File: src/rtl/dff_seq_ctrl.sv
// dff_seq_ctrl: drives a WIDTH-bit pattern serially into an external
// flip-flop (LSB first) and checks its output one cycle later.
// Optional feature: define NOUT_CHECK_EN to also check that ff_qn is the
// complement of ff_q at every compare edge (sets comp_err, counts an error).
//
// state | meaning
// IDLE  | waiting for start; ff_d = 0
// DRIVE | first bit on ff_d, nothing to compare yet
// RUN   | bit idx on ff_d, previous bit compared at the closing edge
// FLUSH | ff_d = 0, last bit compared at the closing edge
// DONE  | one-cycle done pulse, pass valid
module dff_seq_ctrl #(
  parameter int WIDTH = 8
) (
  input  logic             clk,
  input  logic             rst,
  input  logic             start,
  input  logic [WIDTH-1:0] pattern,
  output logic             ff_d,
  input  logic             ff_q,
  input  logic             ff_qn,
  output logic             busy,
  output logic             done,
  output logic             pass,
  output logic [3:0]       err_count,
  output logic             comp_err
);

  localparam int IW = $clog2(WIDTH);
  localparam logic [IW-1:0] LAST = IW'(WIDTH - 1);

  typedef enum logic [2:0] {IDLE, DRIVE, RUN, FLUSH, DONE} state_t;

  state_t           state;
  logic [IW-1:0]    idx;
  logic [WIDTH-1:0] drv_sh;   // bits still to be driven, next one in bit 0
  logic [WIDTH-1:0] chk_sh;   // bits still to be checked, next one in bit 0
  logic             cmp_en;
  logic             q_bad;
  logic             qn_bad;
  logic             bit_err;
  logic [3:0]       err_next;

  // Compare the flip-flop output against the bit driven one cycle earlier
  always_comb begin
    cmp_en = (state == RUN) || (state == FLUSH);
    q_bad  = (ff_q != chk_sh[0]);
`ifdef NOUT_CHECK_EN
    qn_bad = (ff_qn == ff_q);
`else
    qn_bad = 1'b0;
`endif
    // A bit counts at most once even if both outputs are wrong
    bit_err  = cmp_en && (q_bad || qn_bad);
    err_next = (bit_err && (err_count != 4'hF)) ? err_count + 4'd1 : err_count;
  end

  // Sequencer: state, serial drive, error counting and registered status
  always_ff @(posedge clk) begin
    if (rst) begin
      state     <= IDLE;
      idx       <= '0;
      drv_sh    <= '0;
      chk_sh    <= '0;
      ff_d      <= 1'b0;
      busy      <= 1'b0;
      done      <= 1'b0;
      pass      <= 1'b0;
      err_count <= 4'd0;
    end else begin
      done      <= 1'b0;
      err_count <= err_next;
      case (state)
        IDLE: begin
          if (start) begin
            state     <= DRIVE;
            drv_sh    <= pattern >> 1;
            chk_sh    <= pattern;
            ff_d      <= pattern[0];
            idx       <= '0;
            busy      <= 1'b1;
            err_count <= 4'd0;
          end
        end
        DRIVE: begin
          state  <= RUN;
          idx    <= IW'(1);
          ff_d   <= drv_sh[0];
          drv_sh <= drv_sh >> 1;
        end
        RUN: begin
          chk_sh <= chk_sh >> 1;
          if (idx == LAST) begin
            state <= FLUSH;
            ff_d  <= 1'b0;
          end else begin
            idx    <= idx + IW'(1);
            ff_d   <= drv_sh[0];
            drv_sh <= drv_sh >> 1;
          end
        end
        FLUSH: begin
          state <= DONE;
          ff_d  <= 1'b0;
          busy  <= 1'b0;
          done  <= 1'b1;
          pass  <= (err_next == 4'd0);
          idx   <= '0;
        end
        DONE: begin
          state <= IDLE;
        end
        default: begin
          state <= IDLE;
        end
      endcase
    end
  end

`ifdef NOUT_CHECK_EN
  // Sticky complement-violation flag, cleared when a new run is accepted
  always_ff @(posedge clk) begin
    if (rst) begin
      comp_err <= 1'b0;
    end else if ((state == IDLE) && start) begin
      comp_err <= 1'b0;
    end else if (cmp_en && qn_bad) begin
      comp_err <= 1'b1;
    end
  end
`else
  logic unused_qn;
  assign unused_qn = ff_qn;
  assign comp_err  = 1'b0;
`endif

endmodule

File: config.mk
export PLATFORM = ihp-sg13g2
export DESIGN_NAME = dff_seq_ctrl
export DESIGN_NICKNAME = d
export VERILOG_FILES = /design/src/rtl/dff_seq_ctrl.sv
export SDC_FILE = /design/constraint.sdc
export NUM_CORES = 1
export LEC_CHECK = 0
export BUFFER_PORTS_ARGS = -buffer_cell sg13g2_buf_1
export CORE_ASPECT_RATIO = 0.6
export CORE_MARGIN = 20
export CORE_UTILIZATION = 30
export DETAILED_ROUTE_END_ITERATION = 10
export PLACE_DENSITY = 0.51
export SLEW_MARGIN = 0
export SYNTH_ARGS = -nofsm -noshare
export SYNTH_HDL_FRONTEND = slang
export SYNTH_SLANG_ARGS = --single-unit
File: constraint.sdc
create_clock -name clk -period 0.86 [get_ports clk]
set_input_delay 0.172 -clock clk [delete_from_list [all_inputs] [get_ports clk]]
set_output_delay 0.172 -clock clk [all_outputs]
set_load 0.01 [all_outputs]
## After elaboration in Yosys (flattened, before gate mapping)

Index checks and enable logic that the tools add are counted.

- Add/subtract/negate cells: 2
- Eq/ne operators: 9
- Muxes and demuxes: 20
- Reductions and logical operators: 15

Operators with widths:

| cell | count |
|---|---|
| 2-to-1 mux 8 bit | 3 |
| one-hot mux 3 bit (4 select lines) | 2 |
| one-hot mux 8 bit (3 select lines) | 1 |
| one-hot mux 8 bit (2 select lines) | 1 |
| 2-to-1 mux 3 bit | 4 |
| 2-to-1 mux 4 bit | 3 |
| AND reduction 2 bit | 4 |
| equality test 3 x 2 -> 1 bit, second input constant | 2 |
| AND reduction 3 bit | 2 |
| adder 4 x 1 -> 4 bit, second input constant | 1 |
| zero test 4 bit | 1 |
| 2-to-1 mux 1 bit | 4 |
| != test 2 bit, second input constant | 2 |
| != test 4 bit, second input constant | 1 |
| one-hot mux 1 bit (4 select lines) | 1 |
| nonzero test 2 bit | 2 |
| nonzero test 4 bit | 1 |
| adder 3 x 1 -> 3 bit, second input constant | 1 |
| equality test 3 x 1 -> 1 bit, second input constant | 1 |
| equality test 3 bit, second input constant | 1 |
| zero test 3 bit | 1 |
| nonzero test 3 bit | 1 |
| logical AND 1 bit | 2 |
| != test 2 x 1 -> 1 bit, second input constant | 1 |
| 3 further kinds | 3 |

- Flip-flop bits (word level): 30
- Output and inout port bits: 9

## Depth between registers and ports, before layout

Gate-level depths: netlist of the first run.

- Depth after elaboration: 7
- Gate-level depth with buffers: 6

## Worst setup path after synthesis of the first run

Ideal clock, no wire load.

- Path kind: register to register
- Start: reg state[1]
- End: reg drv_sh[0]
- Data arrival time: 771 ps
- Data required time: 722 ps
- Setup slack: -49 ps
- Cell stages (with the launch flop): 5
- Period minus slack after synthesis: 909 ps
- Cell sequence: dfrbpq_1 -> and4_1 -> or4_1 -> buf_8 -> a221oi_1

- Word-level cells in the longest chain between the ends: 3
- Elaborated cells on any way between the ends: 8
- Those cells by class: eq/ne: 4; mux: 1; reduce/logical: 3

RTL lines:

| element | line | source |
|---|---|---|
| start, declared | 34 | `state_t state;` |
| start signal, assigned | 61 | `state <= IDLE;` |
| start signal, assigned | 76 | `state <= DRIVE;` |
| start signal, assigned | 86 | `state <= RUN;` |
| equality test 3 x 2 -> 1 bit, or another cell as far along | 73 | `case (state)` |
| != test 2 bit (no line) or nonzero test 3 bit (tied branches) | n/a |  |
| AND reduction 3 bit (no line) | n/a |  |
| end signal, assigned | 77 | `drv_sh <= pattern >> 1;` |
| end signal, assigned | 89 | `drv_sh <= drv_sh >> 1;` |
| end signal, assigned | 99 | `drv_sh <= drv_sh >> 1;` |
| end, declared | 36 | `logic [WIDTH-1:0] drv_sh;` |

Several ways; a longest one is shown, not always the timed one.
A chain may end at the register's enable or synchronous reset.

## Worst setup path after layout of the first run

- Start: reg state[1]
- End: reg drv_sh[1]

Same word-level chain as after synthesis.

==> flow_summary.ini, run 1 <==
[global_routing]
grt_pass1_vias = 1646
grt_max_degree = 9
antenna_found_initial = 0
grt_pass1_wl_mm = 9.56
grt_use_total = 0.0436
grt_remaining_overflow = 0

[power]
powerDensity_mw_per_mm2 = 932
leakage_nw = 348
vdd_drop_max_v = 0.00538

[setup_path]
startpoint = state[1]$_SDFFE_PP0P_
required_ns = 0.94
start_kind = flop
cp.arrival_ns = 1.09
critPathKind = flop to flop
r2r-start = state[1]$_SDFFE_PP0P_
worstPathMaxFanout = 7
end_kind = flop

[floorplanning]
die_height_um = 118
die_width_um = 170
start_util = 0.326
io_pins = 22
core_area_mm2 = 0.00931
nWellTaps = 0
die_area_mm2 = 0.0200
rows = 19

[layout]
nNetsFinal = 307
area_delta_synth_final_pct = 31.7
antenna_cells = 0
drive_gt1_frac = 0.177

[placed_design]
io_buffers = 19
dp_hpwl_mm = 4.55
dp_slack_ns = -0.123
gp_congestion = 0.461

[synthesis]
synth_top_area_cell = dfrbpq_1
avgSynthCellArea_um2 = 16.0
synth_top_cell_area_share = 0.468
synth_warnings = 1
synth_cell_type_count = 34
synth.area.top_cells = dfrbpq_1, o21ai_1, a21oi_1, and3_1, buf_8
ys_ff_latch = 29
synthCells = 190
syn_area_mm2 = 0.00303
ys_seq_area_frac = 0.468

[timing]
finalSetupViolations = 25
clock-skew-final_ns = 0.00712
fmax_ghz = 0.995
final.setup.worst_slack_ns = -0.145
finalCritPeriodShare = 1.17
post-route-min-period_ns = 1.01
slew_violations = 0
worst_pin_slew_ns = 0.172
drv_fanout = 0
report.final.hold_viol_count = 0
relSlewSlack = 0.931
hold-worst-slack_ns = 0.143
setup_tns_ns = -1.87
rsz0062_at_grt = true

[clock_tree]
cts_buffer_depth = 2
cts.sinks = 29
worstSkewPairLatency_ns = 0.23
cts_buffers = 9
hold_buffers = 0
cts_htree_levels = 3
root_buffer = buf_4
path_clk_slew_ns = 0.04
cts_tree = built

[routing]
drc = 0
via_per_inst = 5.25
drt_iter0_markers = 47
dr.pass1.iters = 4
wl_mm = 6.05
drtAntennaViolNets = 0
routedWlPerCell_um = 20.2
dr_total_vias = 1570

[run]
cap_violations = 0

[status]
violations = negative setup slack
outcome = finished, violations left

[min_path]
worstHoldStart = pattern[1]
hold_class = input port to flop
cells in the mapped netlist:
cell	instances
nor3_1	10
and4_1	2
a21oi_1	16
nor4_2	1
buf_8	5
nor3_2	1
nand2b_1	7
xnor2_1	1
o21ai_1	18
nand2_1	13
dfrbpq_1	29
inv_1	12
nor2b_2	3
buf_4	1
a221oi_1	8
nor4_1	1
tiehi	1
nand3_1	10
a22oi_1	1
and2_1	5
or4_1	1
or2_1	1
tielo	1
buf_2	1
a21o_1	2
nor2_1	11
nor2b_1	5
mux2_1	1
nand2b_2	1
nor2_2	2
buf_1	5
xor2_1	1
and3_1	11
nand4_1	2
report_power, final:
group | switching, mW | total (mW) | internal (mW)
Combinational | 0.398 | 0.798 | 0.400
Clock | 0.364 | 0.809 | 0.444
Sequential | 0.0750 | 2.12 | 2.04
Total | 0.837 | 3.72 | 2.88
final timing paths:
kind,end,slack (ns),depth (start not counted)
worst min register to register,drv_sh[6]$_SDFFE_PP0P_,0.31,2
worst max register to register,drv_sh[1]$_SDFFE_PP0P_,-0.15,4
worst min-delay path,drv_sh[0]$_SDFFE_PP0P_,0.14,3
worst max-delay path,drv_sh[1]$_SDFFE_PP0P_,-0.15,4
cells by family (layout without fill, tap and decap cells):
logic type	Yosys count	in the layout	synth area share
buffers and inverters	24	105	0.0801
and+or+nand+nor	87	87	0.279
DFF	29	29	0.468
xor gates and xnor gates	2	2	0.00957
muxes	1	1	0.00598
other	2	30	0.00478
AOI/OAI and AO/OA	45	45	0.152
stage by stage:
stage	instances	total power [mW]	area [um^2]	utilization
finish	299	3.72	4000	0.429
global placement	270	2.80	3610	0.388
detailed placement	270	2.80	3610	0.388
floorplan	218	2.62	3270	-
global route	299	3.91	4000	0.429
CTS	289	3.67	3850	0.414
layer usage:
| layer | global-route usage | wire (um) |
|---|---|---|
| Metal5 | 0 | 0 |
| Metal4 | 0 | 37 |
| Metal3 | 0.0775 | 2910 |
| Metal2 | 0.0990 | 3110 |
registers in the layout (all words and copies together), names as in the netlist:
signal / cells
chk_sh: 8
drv_sh: 7
err_count: 4
idx: 3
state: 3
busy: 1
done: 1
ff_d: 1
pass: 1
critical path: stages, from the launching register on:
cell and delay, ns:
dfrbpq_2 0.22, and4_1 0.11, or4_1 0.28, buf_8 0.12
a221oi_1 0.14
layout make-up:
cell class,instances,area (um^2)
multi-input combinational,135,1410
tie,30,218
sequential,29,1430
fill,593,5310
timing repair buffer,77,699
inverter,12,67.1
clock inverter,3,16.3
clock buffer,13,160
what timing repair did:
item / 4_1_cts / 5_1_grt
setup buffers: 4 / 10
setup endpoints to repair: 26 / 27
resized for setup: 11 / 10
pin swaps: 10 / 9
cell usage in the layout, fill, tap and decap left out, types with 2 or more instances in the layout:
cell	instances
tiehi	29
buf_4	12
nor3_1	9
and3_1	11
nor2b_1	5
dfrbpq_2	4
nand2b_1	7
nand3_1	10
a21oi_2	6
inv_1	14
a21o_1	2
nand4_1	2
buf_1	61
nor2_1	9
and4_1	2
dfrbpq_1	25
nor2_2	4
nand2_1	12
nor2b_2	3
o21ai_1	18
nor3_2	2
and2_1	5
buf_8	6
buf_2	11
a221oi_1	8
a21oi_1	10
(Power assumes the default switching activity.)
==> run 2: changes to the inputs <==
Settings changed: CORE_MARGIN 20 to 18, CTS_BUF_LIST from default to sg13g2_buf_16, CTS_CLUSTER_SIZE from default to 5.
==> run 2 against run 1 <==
The flow still finishes with violations (negative setup slack); non-clock buffer count up 5; final cell count up 1.3%; sequential share of layout area down 2.6 points; fmax up 1.6%; register-to-register slack better by 0.02 ns; setup slack better by 0.016 ns; clock power rose to 2.6 times the previous value; routed wire length up 0.91%; worst hold slack better by 0.068 ns; critical path type unchanged.
==> flow_summary.ini, run 2 (same netlist as run 1, synthesis figures left out) <==
[clock_tree]
worstSkewPairLatency_ns = 0.16
cts.sinks = 29
cts_buffers = 9
cts_htree_levels = 3
root_buffer = buf_16
hold_buffers = 0
cts_buffer_depth = 2
cts_tree = built
path_clk_slew_ns = 0.02

[timing]
finalSetupViolations = 19
post-route-min-period_ns = 0.989
final.setup.worst_slack_ns = -0.129
rsz0062_at_grt = true
relSlewSlack = 0.936
drv_fanout = 0
clock-skew-final_ns = 0.00317
slew_violations = 0
finalCritPeriodShare = 1.15
report.final.hold_viol_count = 0
worst_pin_slew_ns = 0.161
fmax_ghz = 1.01

[power]
power.internal_mw = 4.00
power_mw = 5.04
leakage_nw = 368
power.switching_mw = 1.04
swShare = 0.206
pwr-share-clk = 0.411
seqPwrFrac = 0.422
vdd_drop_max_v = 0.0166
pwr-share-comb = 0.167
powerDensity_mw_per_mm2 = 1170

[layout]
nNetsFinal = 312
utilization = 0.442
regArea_mm2 = 0.00143
antenna_cells = 0
fill_cells = 597
final_common_cell = buf_1
largest_registers = chk_sh x8, drv_sh x7, err_count x4
final_cell_mix = buf_1, tiehi, dfrbpq_1
top_register = chk_sh
largest_reg_flops = 8
area_delta_synth_final_pct = 42.2
drive_gt1_frac = 0.195
multi_input_area_mm2 = 0.00146

[global_routing]
grt_remaining_overflow = 0
grt_max_degree = 9
antenna_found_initial = 0
grt_pass1_wl_mm = 9.69
grt_use_total = 0.0462
grt_pass1_vias = 1676

[status]
violations = negative setup slack
outcome = finished, violations left

[routing]
drc = 0
via_per_inst = 5.28
drtAntennaViolNets = 0
dr_total_vias = 1599
metal2_length_mm = 3.12
wl_metal3_mm = 2.91
wl_mm = 6.11
routedWlPerCell_um = 20.2
dr_wl_metal4_um = 76
dr.pass1.iters = 4
drt_iter0_markers = 59

[setup_path]
critPathKind = flop to flop
end_kind = flop
rrSetupSlack_ns = -0.13
start_kind = flop
cp.arrival_ns = 1.02
r2r-start = state[1]$_SDFFE_PP0P_
worstPathMaxFanout = 7
required_ns = 0.89
r2r_cells = 6
r2r_end = chk_sh[6]$_SDFFE_PP0P_

[min_path]
worstHoldStart = pattern[4]
worstHoldPathCells = 3
whs_endpoint = drv_sh[3]$_SDFFE_PP0P_
hold_class = input port to flop

[floorplanning]
io_pins = 22
nWellTaps = 0
start_util = 0.311
core_area_mm2 = 0.00976
die_height_um = 114
rows = 20
die_width_um = 166
die_area_mm2 = 0.0189

[placed_design]
gp_congestion = 0.442
dp_hpwl_mm = 4.57
io_buffers = 19

[run]
cap_violations = 0
[run 2: cell types whose count changed in the layout (fill, tap and decap cells not counted), moves of 3 or more]
cell	change
buf_1	+5
buf_16	+9
buf_4	-11
inv_1	+3
nand2_1	-3
nand2_2	+3
nor3_1	-4
nor3_2	+4
[run 2: power groups by stage]
| stage | logic (mW) | registers [mW] | clock network [mW] |
|---|---|---|---|
| 3_5_place_dp | 0.679 | 2.14 | 0 |
| 5_1_grt | 0.935 | 2.14 | 2.15 |
| 3_3_place_gp | 0.680 | 2.14 | 0 |
| 4_1_cts | 0.751 | 2.13 | 2.11 |
| 6_report | 0.839 | 2.13 | 2.07 |
| 2_1_floorplan | 0.495 | 2.12 | 0 |
[run 2: stage by stage]
stage          setup TNS [ns]  std cells  cell area, um^2  hold slack, ns  setup slack [ns]
2_1_floorplan         -0.0507        218             3270           0.273           -0.0102
3_3_place_gp            -1.72        273             3630           0.302            -0.107
3_5_place_dp            -1.72        273             3630           0.298            -0.107
4_1_cts                 -1.34        293             4200           0.202            -0.119
5_1_grt                 -2.94        303             4310           0.214            -0.195
6_report                -1.43        303             4310           0.212            -0.129
[run 2: critical path: stages, from the launching register on]
cell and delay (ns):
dfrbpq_2 0.23, buf_8 0.10, nor2b_2 0.17, buf_1 0.11, nand3_1 0.08, and3_1 0.11
nor3_2 0.06
[run 2: area by class of cell]
| cell class | count | share of cell area |
|---|---|---|
| Clock inverter | 6 | 0.00757 |
| Multi-Input combinational cell | 135 | 0.338 |
| Inverter | 12 | 0.0156 |
| Clock buffer | 9 | 0.0946 |
| Timing Repair Buffer | 82 | 0.163 |
| Sequential cell | 29 | 0.331 |
| Tie cell | 30 | 0.0505 |
[run 2: per-layer routing]
layer	vias up	track usage	share of wire
Metal3	20	0.0805	0.48
Metal4	0	0	0.012
Metal1	889	-	-
Metal5	-	0	0
Metal2	690	0.108	0.51
[run 2: worst max path at each step]
stage                     cells after the start  slack, ns                     end                  start
after floorplan                               4      -0.01  drv_sh[0]$_SDFFE_PP0P_  state[0]$_SDFFE_PP0P_
after global placement                        4      -0.11  drv_sh[1]$_SDFFE_PP0P_  state[0]$_SDFFE_PP0P_
after detailed placement                      4      -0.11  drv_sh[4]$_SDFFE_PP0P_  state[0]$_SDFFE_PP0P_
after CTS                                     4      -0.12  drv_sh[4]$_SDFFE_PP0P_  state[1]$_SDFFE_PP0P_
after global routing                          6      -0.20  chk_sh[6]$_SDFFE_PP0P_  state[1]$_SDFFE_PP0P_
final                                         6      -0.13  chk_sh[6]$_SDFFE_PP0P_  state[1]$_SDFFE_PP0P_
[run 2: timing repair]
item | 4_1_cts | 5_1_grt
endpoints found under the setup margin | 26 | 26
pin swaps | 13 | 22
setup buffers | 6 | 11
resized for setup | 19 | 8
==> run 3: changes to the inputs <==
Settings changed: MAX_ROUTING_LAYER from default to Metal4, PLACE_DENSITY 0.51 to 0.49.
Clock period 0.86 ns to 1 ns, I/O delays scaled along.
==> run 3 against run 2 <==
The run now ends clean; combinational power decreased by 30%; clock-buffer cell count did not move; non-clock buffer count shrank 21; register-to-register slack improved by 0.16 ns; clock skew grew 0.00088 ns; first-iteration DRC count did not move; flip-flop and latch count stayed put; worst hold slack better by 0.024 ns; die area unchanged; final cell count shrank 7.9%; fmax grew 1.8%; critical path type unchanged; critical endpoint is now drv_sh[0]$_SDFFE_PP0P_; largest cell class is now registers; largest power group unchanged.
==> flow_summary.ini, run 3 (same netlist as run 1, synthesis figures left out) <==
[layout]
finalNonFillerCells = 279
top_register = chk_sh
drive_gt1_frac = 0.154
largest_reg_flops = 8
antenna_cells = 0
final_common_cell = buf_1
final_cell_mix = buf_1, tiehi, dfrbpq_1
largest_registers = chk_sh x8, drv_sh x7, err_count x4
nNetsFinal = 291
area_delta_synth_final_pct = 33.2
fill_cells = 608

[placed_design]
dp.cells = 261
io_buffers = 19
dp_slack_ns = -0.0628
dp_hpwl_mm = 4.36
gp_congestion = 0.541

[routing]
drtAntennaViolNets = 0
dr_wl_metal4_um = 102
wl_mm = 5.68
wl_metal3_mm = 2.67
drt_iter0_markers = 59
drc = 0
dr_total_vias = 1501
dr.pass1.iters = 4
routedWlPerCell_um = 20.3
via_per_inst = 5.38
metal2_length_mm = 2.91

[floorplanning]
die_area_mm2 = 0.0189
rows = 20
die_width_um = 166
core_area_mm2 = 0.00976
start_util = 0.311
die_height_um = 114
nWellTaps = 0
io_pins = 22

[clock_tree]
root_buffer = buf_16
cts_tree = built
path_clk_slew_ns = 0.02
hold_buffers = 0
cts_buffers = 9
cts_htree_levels = 3
cts_buffer_depth = 2
cts.sinks = 29
worstSkewPairLatency_ns = 0.16

[setup_path]
r2r-start = state[1]$_SDFFE_PP0P_
crit_path_top_delay_cell = or4_1
end_kind = flop
start_kind = flop
required_ns = 1.01
r2r_cells = 4
worstPathMaxFanout = 5
rrSetupSlack_ns = 0.03
cp.arrival_ns = 0.98
slowest_delay_ns = 0.23
cp_cell_sequence = and4_1 > or4_1 > buf_2 > a221oi_1
r2r_end = drv_sh[0]$_SDFFE_PP0P_
critPathKind = flop to flop

[min_path]
worstHoldStart = pattern[4]
whs_endpoint = drv_sh[3]$_SDFFE_PP0P_
worstHoldPathCells = 3
hold_class = input port to flop

[power]
powerDensity_mw_per_mm2 = 1030
leakage_nw = 381
vdd_drop_max_v = 0.0148
power_mw = 4.17

[timing]
fmax_ghz = 1.03
clock-skew-final_ns = 0.00405
post-route-min-period_ns = 0.971
slew_violations = 0
drv_fanout = 0
setup_tns_ns = 0
hold-worst-slack_ns = 0.236
final.setup.worst_slack_ns = 0.0285
report.final.hold_viol_count = 0
worst_pin_slew_ns = 0.161
relSlewSlack = 0.936
finalSetupViolations = 0
finalCritPeriodShare = 0.971
rsz0062_at_grt = true

[status]
outcome = complete, no violations

[global_routing]
antenna_found_initial = 0
grt_pass1_vias = 1636
grt_remaining_overflow = 0
grt_use_total = 0.0629
grt_pass1_wl_mm = 9.11
grt_max_degree = 9

[run]
cap_violations = 0
-- run 3: cell type report --
type	count	area, um^2	share of cell area
Clock buffer	9	408	0.101
Multi-Input combinational cell	135	1400	0.347
Tie cell	30	218	0.0539
Clock inverter	3	16.3	0.00404
Inverter	12	67.1	0.0166
Sequential cell	29	1430	0.353
Timing Repair Buffer	61	503	0.124
-- run 3: timing repair --
action | CTS | global route
setup buffers | 0 | 6
gates resized for setup | 2 | 13
setup endpoints to repair | 19 | 21
pin swaps | 1 | 16
-- run 3: worst max path at each step --
stage                          start                      to  slack [ns]  depth (start not counted)
2_1_floorplan  state[1]$_SDFFE_PP0P_  drv_sh[0]$_SDFFE_PP0P_        0.09                          4
3_3_place_gp   state[1]$_SDFFE_PP0P_  chk_sh[2]$_SDFFE_PP0P_       -0.06                          5
3_5_place_dp   state[1]$_SDFFE_PP0P_  chk_sh[1]$_SDFFE_PP0P_       -0.06                          5
4_1_cts        state[1]$_SDFFE_PP0P_  chk_sh[1]$_SDFFE_PP0P_       0.005                          5
5_1_grt        state[1]$_SDFFE_PP0P_  drv_sh[1]$_SDFFE_PP0P_       -0.05                          5
6_report       state[1]$_SDFFE_PP0P_  drv_sh[0]$_SDFFE_PP0P_        0.03                          4
-- run 3: power by group --
| part | switching (mW) | internal (mW) |
|---|---|---|
| registers | 0.0594 | 1.76 |
| logic | 0.316 | 0.275 |
| clock network | 0.444 | 1.31 |
-- run 3: per-stage QoR --
step,utilization,area [um^2]
5_1_grt,0.414,4040
4_1_cts,0.402,3930
3_3_place_gp,0.358,3490
6_report,0.414,4040
3_5_place_dp,0.358,3490
2_1_floorplan,-,3240
-- run 3: metal layers --
layer   vias to the layer above  share of wire  GRT usage
Metal4                        0          0.018          0
Metal5                        -              0          -
Metal1                      838              -          -
Metal2                      640           0.51      0.108
Metal3                       23           0.47     0.0756
-- run 3: critical path, delay by kind of cell (launching register included) --
| kind | cells | cell delay, ns |
|---|---|---|
| AND/OR/NAND/NOR | 2 | 0.34 |
| AO/OA/AOI/OAI | 1 | 0.16 |
| flip-flops | 1 | 0.21 |
| buffers and inverters | 1 | 0.11 |
